$ cat src/rtl/text_pkg.sv
// text_pkg: shared grid geometry, glyph codes, walk states and cell indexing for the text grid buffer.
package text_pkg;
  localparam int ROWS = 7;
  localparam int COLS = 20;
  localparam int TOTAL = ROWS * COLS;
  localparam int ROW_W = 4;
  localparam int COL_W = 6;
  localparam int GLYPH_W = 8;
  localparam logic [GLYPH_W-1:0] BLANK_GLYPH = 8'd128;
  localparam logic [GLYPH_W-1:0] CLEAR_CODE = 8'hFF;
  localparam logic [GLYPH_W-1:0] UNKNOWN_GLYPH = 8'd128;
  typedef enum logic [1:0] {IDLE, CLEAR, SCROLL, DRAIN} state_t;
  function automatic logic [7:0] cell_idx(logic [ROW_W-1:0] r, logic [COL_W-1:0] c);
    return 8'(r) * 8'(COLS) + 8'(c);
  endfunction
  function automatic logic in_grid(logic [ROW_W-1:0] r, logic [COL_W-1:0] c);
    return r < ROW_W'(ROWS) && c < COL_W'(COLS);
  endfunction
endpackage

$ cat src/rtl/text_grid_if.sv
// text_grid_if: feeder write/scroll/clear strobes, renderer read port and status flags.
interface text_grid_if;
  import text_pkg::*;
  logic wr_en;
  logic [GLYPH_W-1:0] wr_glyph;
  logic [ROW_W-1:0] wr_row;
  logic [COL_W-1:0] wr_col;
  logic scroll_req;
  logic clear_req;
  logic [ROW_W-1:0] rd_row;
  logic [COL_W-1:0] rd_col;
  logic [GLYPH_W-1:0] rd_glyph;
  logic busy;
  logic oob_err;
  logic ovf_err;
  modport master (output wr_en, wr_glyph, wr_row, wr_col, scroll_req, clear_req, rd_row, rd_col,
                  input rd_glyph, busy, oob_err, ovf_err);
  modport slave (input wr_en, wr_glyph, wr_row, wr_col, scroll_req, clear_req, rd_row, rd_col,
                 output rd_glyph, busy, oob_err, ovf_err);
endinterface

$ cat src/rtl/text_grid_ram.sv
// text_grid_ram: glyph cell array with one write port, a combinational scroll-source read and a registered renderer read.
module text_grid_ram
  import text_pkg::*;
(
  input  logic clock,
  input  logic reset,
  input  logic we,
  input  logic [7:0] waddr,
  input  logic [GLYPH_W-1:0] wdata,
  input  logic [7:0] saddr,
  output logic [GLYPH_W-1:0] sdata,
  input  logic [7:0] raddr,
  input  logic rd_ok,
  output logic [GLYPH_W-1:0] rdata
);
  logic [GLYPH_W-1:0] mem [TOTAL];
  assign sdata = mem[saddr];
  always_ff @(posedge clock) begin
    if (we) mem[waddr] <= wdata;
    if (reset) rdata <= '0;
    else rdata <= rd_ok ? mem[raddr] : BLANK_GLYPH;
  end
endmodule

$ cat src/rtl/text_grid_buffer.sv
// text_grid_buffer: ROWS x COLS glyph store with multi-cycle clear/scroll walks, one-deep pending slots and sticky error flags.
module text_grid_buffer
  import text_pkg::*;
(
  input logic clock,
  input logic reset,
  text_grid_if.slave bus
);
  state_t state;
  logic [7:0] i, saddr, waddr;
  logic scroll_pend, wr_pend, we, walking, last, wr_ok, pend_ok, rd_ok, oob_hit, ovf_hit;
  logic [GLYPH_W-1:0] pg, sdata, wdata;
  logic [ROW_W-1:0] pr;
  logic [COL_W-1:0] pc;
  assign walking = state == CLEAR || state == SCROLL;
  assign last = i >= 8'(TOTAL - 1);
  assign wr_ok = in_grid(bus.wr_row, bus.wr_col);
  assign pend_ok = in_grid(pr, pc);
  assign rd_ok = in_grid(bus.rd_row, bus.rd_col);
  assign saddr = i < 8'(TOTAL - COLS) ? i + 8'(COLS) : i;
  assign we = walking || (state == DRAIN && pend_ok) ||
              (state == IDLE && bus.wr_en && !bus.clear_req && !bus.scroll_req && wr_ok);
  assign waddr = walking ? i : state == DRAIN ? cell_idx(pr, pc) : cell_idx(bus.wr_row, bus.wr_col);
  assign wdata = state == SCROLL ? (i < 8'(TOTAL - COLS) ? sdata : BLANK_GLYPH) :
                 state == DRAIN ? pg : state == IDLE ? bus.wr_glyph : BLANK_GLYPH;
  assign oob_hit = !rd_ok || (state == DRAIN && !pend_ok) ||
                   (state == IDLE && bus.wr_en && !bus.clear_req && !bus.scroll_req && !wr_ok);
  // a write in DRAIN refills the slot being freed, so only walks can overflow it
  assign ovf_hit = state != IDLE && !bus.clear_req &&
                   ((bus.scroll_req && scroll_pend) || (bus.wr_en && wr_pend && state != DRAIN));
  assign bus.busy = state != IDLE;
  text_grid_ram u_ram (
    .clock(clock), .reset(reset), .we(we), .waddr(waddr), .wdata(wdata), .saddr(saddr), .sdata(sdata),
    .raddr(cell_idx(bus.rd_row, bus.rd_col)), .rd_ok(rd_ok), .rdata(bus.rd_glyph)
  );
  always_ff @(posedge clock) begin
    if (reset) begin
      state <= CLEAR;
      i <= '0;
      scroll_pend <= 1'b0;
      wr_pend <= 1'b0;
      pg <= '0;
      pr <= '0;
      pc <= '0;
      bus.oob_err <= 1'b0;
      bus.ovf_err <= 1'b0;
    end else begin
      if (oob_hit) bus.oob_err <= 1'b1;
      if (ovf_hit) bus.ovf_err <= 1'b1;
      if (state == IDLE) begin
        if (bus.clear_req || bus.scroll_req) begin
          state <= bus.clear_req ? CLEAR : SCROLL;
          i <= '0;
        end
        if (!bus.clear_req && bus.scroll_req && bus.wr_en) begin
          wr_pend <= 1'b1;
          {pg, pr, pc} <= {bus.wr_glyph, bus.wr_row, bus.wr_col};
        end
      end else if (bus.clear_req) begin
        state <= CLEAR;
        i <= '0;
        scroll_pend <= 1'b0;
        wr_pend <= 1'b0;
      end else begin
        if (bus.wr_en && (!wr_pend || state == DRAIN)) begin
          wr_pend <= 1'b1;
          {pg, pr, pc} <= {bus.wr_glyph, bus.wr_row, bus.wr_col};
        end else if (state == DRAIN) wr_pend <= 1'b0;
        if (bus.scroll_req) scroll_pend <= 1'b1;
        if (walking && !last) i <= i + 8'd1;
        else begin
          i <= '0;
          if (scroll_pend || bus.scroll_req) begin
            state <= SCROLL;
            scroll_pend <= 1'b0;
          end else if ((wr_pend && state != DRAIN) || bus.wr_en) state <= DRAIN;
          else state <= IDLE;
        end
      end
    end
  end
endmodule

$ cat src/flat_wrapper.sv
// flat-port wrapper written by rule: the top's interface ports become plain ports
module text_grid_buffer_flat import text_pkg::*;
  (clock, reset, bus_wr_en, bus_wr_glyph, bus_wr_row, bus_wr_col, bus_scroll_req, bus_clear_req, bus_rd_row, bus_rd_col, bus_rd_glyph, bus_busy, bus_oob_err, bus_ovf_err);
  text_grid_if bus_i ();
  input logic clock;
  input logic reset;
  input wire logic [$bits(bus_i.wr_en)-1:0] bus_wr_en;
  input wire logic [$bits(bus_i.wr_glyph)-1:0] bus_wr_glyph;
  input wire logic [$bits(bus_i.wr_row)-1:0] bus_wr_row;
  input wire logic [$bits(bus_i.wr_col)-1:0] bus_wr_col;
  input wire logic [$bits(bus_i.scroll_req)-1:0] bus_scroll_req;
  input wire logic [$bits(bus_i.clear_req)-1:0] bus_clear_req;
  input wire logic [$bits(bus_i.rd_row)-1:0] bus_rd_row;
  input wire logic [$bits(bus_i.rd_col)-1:0] bus_rd_col;
  output wire logic [$bits(bus_i.rd_glyph)-1:0] bus_rd_glyph;
  output wire logic [$bits(bus_i.busy)-1:0] bus_busy;
  output wire logic [$bits(bus_i.oob_err)-1:0] bus_oob_err;
  output wire logic [$bits(bus_i.ovf_err)-1:0] bus_ovf_err;
  assign bus_i.wr_en = bus_wr_en;
  assign bus_i.wr_glyph = bus_wr_glyph;
  assign bus_i.wr_row = bus_wr_row;
  assign bus_i.wr_col = bus_wr_col;
  assign bus_i.scroll_req = bus_scroll_req;
  assign bus_i.clear_req = bus_clear_req;
  assign bus_i.rd_row = bus_rd_row;
  assign bus_i.rd_col = bus_rd_col;
  assign bus_rd_glyph = bus_i.rd_glyph;
  assign bus_busy = bus_i.busy;
  assign bus_oob_err = bus_i.oob_err;
  assign bus_ovf_err = bus_i.ovf_err;
  text_grid_buffer u_core (.clock(clock), .reset(reset), .bus(bus_i));
endmodule
$ cat config.mk
export PLATFORM = ihp-sg13g2
export DESIGN_NAME = text_grid_buffer_flat
export DESIGN_NICKNAME = d
export VERILOG_FILES = /design/src/rtl/text_pkg.sv /design/src/rtl/text_grid_if.sv /design/src/rtl/text_grid_ram.sv /design/src/rtl/text_grid_buffer.sv /design/src/flat_wrapper.sv
export SDC_FILE = /design/constraint.sdc
export NUM_CORES = 2
export LEC_CHECK = 0
export ABC_AREA = 1
export BUFFER_PORTS_ARGS = -buffer_cell sg13g2_buf_2
export CAP_MARGIN = 20
export CORE_MARGIN = 24
export CORE_UTILIZATION = 55
export CTS_BUF_LIST = sg13g2_buf_8
export DETAILED_ROUTE_END_ITERATION = 8
export PLACE_DENSITY = 0.74
export SLEW_MARGIN = 20
export SYNTH_ARGS = -nofsm -noshare
export SYNTH_HDL_FRONTEND = slang
export SYNTH_SLANG_ARGS = --single-unit
export TNS_END_PERCENT = 5
$ cat constraint.sdc
create_clock -name clock -period 2.1 [get_ports clock]
set_clock_uncertainty 0.05 [all_clocks]
set_input_delay 0.42 -clock clock [delete_from_list [all_inputs] [get_ports clock]]
set_output_delay 0.42 -clock clock [all_outputs]
set_load 0.05 [all_outputs]
==> key figures <==
Run status
  • Status: complete, but fails checks
  • Failing checks: fanout limit, setup timing

Pwr
  • Pwr Density: 364.0 nW/µm²
  • Leak pwr: 6360 nW
  • Total power: 62.76 mW
  • Worst VDD drop: 0.01653 V

Layout
  • Area growth, synth to finish: 21.51%
  • Nets: 13208
  • Fin util: 67.53%
  • Commonest cells after routing, fill and taps aside: nand2_1, tiehi, dfrbpq_1, buf_1, o21ai_1
  • Commonest non-fill, non-tap cell in the layout: nand2_1
  • ANT cells: 0
  • Share of cells above drive strength 1: 19.05%
  • Filler cell count: 12782

Global route
  • First-pass GRT wire length: 611.4 mm
  • Metal2 Usage GRT: 39.33%
  • Antenna violations before repair: 0
  • GRT Total Usage: 17.18%
  • Vias in the first global route: 76975
  • Grt Metal3 use: 27.32%
  • Largest net degree at the start of global routing: 17
  • GR Overflow Total: 0
  • GR peak layer: Metal2
  • Global Route Metal4 Usage: 3.079%

Timing
  • Setup WS post-layout: -711.9 ps
  • Hold violation count in the final report: 0
  • Min cycle time layout: 2812 ps
  • Fmax: 355.6 MHz
  • RSZ-0062 raised after global routing: yes
  • Slew @ Worst Pin: 396.2 ps
  • Fin crit share: 133.9%
  • Max-fanout violation count: 1
  • Worst slew margin: 84.20%
  • Fin. max-slew vios: 0
  • Setup Viol. Count Final: 1128

Placement
  • GP Congestion: 0.6305
  • HPWL Detailed: 338.3 mm
  • Port Buf Inserts: 43

Route
  • Starting DRT DRC Count: 8295
  • Routed via count: 83160
  • Routed Antenna Nets: 0
  • First drt pass iteration count: 7
  • Mean routed wirelength per cell: 32.45 µm
  • DR DRC count: 0
  • Vias/cell: 6.302
  • Drt total wl: 428.1 mm

Logic synthesis
  • Post-synthesis sequential area ratio: 40.05%
  • #FFs+latches synth: 1160
  • Share of the synthesized area in the top cell type: 40.05%
  • Post-Syn Area per Cell: 13.49 µm²
  • Cells after Synth: 10517
  • Top cells by area, synth: dfrbpq_1, nand2_1, buf_8
  • Synth Warn #: 1
  • Post-Synthesis Cell Area: 141900 µm²
  • Yosys cell types: 38
  • Post-synth top area cell: dfrbpq_1

Floorplanning
  • Starting Density: 55.58%
  • CORE AREA: 255300 µm²
  • DIE HEIGHT: 555.9 µm
  • Tap Count: 0
  • I/O pins: 44
  • Die area: 309100 µm²
  • Die W: 555.9 µm
  • Row count: 133

Clock network
  • Clk buf depth: 4
  • Clock Pin Slew Worst Setup and Hold Paths: 40 ps
  • Root buffer cell: buf_8
  • Clock latency on the worst-skew pair: 510 ps
  • H-tree levels: 5
  • CTS tree: done
  • CTS Buf Count: 196
  • TritonCTS Sinks: 1160

Setup path
  • Crit. End Element: flip-flop
  • Critical Path Start Type: flip-flop
  • Type of the worst setup path: reg2reg
  • WP data required: 2440 ps
  • Crit path max fanout: 8
  • Reg2Reg Setup Slack: -710 ps
  • Arr. time, crit path: 3150 ps

Worst hold path
  • HP Class: in2reg

Job
  • Max_cap viols: 0
==> what timing repair did <==
action / CTS / global route
pin swaps: 52 / 61
setup buffers: 24 / 37
hold buffers: 6 / 4
resized for setup: 108 / 215
endpoints found under the setup margin: 1129 / 1129
endpoints found under the hold margin: 6 / 4
==> per-layer routing <==
metal   wire [µm]  vias to the layer above
Metal5       5007                        -
Metal2     183400                    37860
Metal3     185000                     6235
Metal4      54780                      370
Metal1          -                    38695
==> metrics by stage <==
step	hold slack [ps]	TNS (ps)	instance area, µm²	cells	setup WS (ps)
final	176.4	-629960	172400	13195	-711.9
after global routing	63.07	-774460	172400	13195	-788.5
after CTS	2.906	-589150	170500	13155	-631.0
after detailed placement	228.1	-798190	164500	12910	-987.6
after global placement	225.6	-767500	164500	12903	-914.9
after floorplan	214.2	0	150300	11676	15.41
==> Yosys cell counts, drive strengths merged <==
library cell  number
a21o              18
a21oi            745
a221oi            17
a22oi            112
and2               3
and3               2
buf              991
dfrbpq          1160
inv              595
mux2              16
nand2           4144
nand2b           155
nand3            680
nand3b            18
nand4            112
nor2             500
nor2b            144
nor3             286
nor4               1
o21ai            794
or2                3
tiehi              1
xnor2             15
xor2               5
==> layout make-up <==
cell class                      count  area [µm²]  share of cell area, %
Inverter                          595        3609                  2.093
Multi-Input combinational cell   7770       66740                  38.71
Clock inverter                      8       52.62                0.03052
Sequential cell                  1160       56840                  32.96
Tie cell                         1160        8419                  4.883
Timing Repair Buffer             2292       31820                  18.45
Clock buffer                      210        4953                  2.873
==> logic make-up (layout without fill, tap and decap cells) <==
group | after synthesis | after routing | synth area share, %
AO/OA/AOI/OAI | 1686 | 1686 | 11.05
XOR/XNOR | 20 | 20 | 0.2046
buffers and inverters | 1586 | 3105 | 13.36
flip-flops | 1160 | 1160 | 40.05
multiplexers | 16 | 16 | 0.2046
other | 1 | 1160 | 0.005115
AND/OR/NAND/NOR | 6048 | 6048 | 35.13
==> power breakdown <==
| part | total [mW] | internal, mW | switching, mW |
|---|---|---|---|
| Clock | 13.6 | 7.39 | 6.21 |
| Combinational | 14.8 | 6.25 | 8.56 |
| Sequential | 34.3 | 33.1 | 1.21 |
==> worst max-delay path, cell delays in order (launching register included) <==
cell and delay, ps:
dfrbpq_2 240, buf_1 110, nor2_2 50, buf_8 90, buf_8 110, buf_4 130, buf_2 90, a221oi_1 220
nand2_1 100, nand2_1 50, nand3_1 190, nand3_1 150, buf_4 140, nand3_1 160, nand2_2 90, nand2_2 60
nand2_1 60, nand2_2 100, buf_16 120, buf_1 90, buf_1 140, nand2_1 80, nand2_1 70
==> final timing paths <==
check,endpoint,cells past startpoint,start
worst max-delay path,u_core.u_ram.mem[66][2],22,u_core.i[0]
worst min register to register,u_core.u_ram.mem[110][0],2,u_core.u_ram.mem[110][0]
worst max register to register,u_core.u_ram.mem[66][2],22,u_core.i[0]
worst min-delay path,u_core.pc[4],4,bus_wr_col[4]
==> flip-flops by register name, summed over array words and instances, names as in the netlist <==
register,cells
u_core.u_ram.mem,1120
u_core.i,8
u_core.pg,8
u_core.u_ram.rdata,8
u_core.pc,6
u_core.pr,4
u_core.state,2
u_core.bus.oob_err,1
u_core.bus.ovf_err,1
u_core.scroll_pend,1
u_core.wr_pend,1
Note: power is estimated with default switching activity, not from simulation.
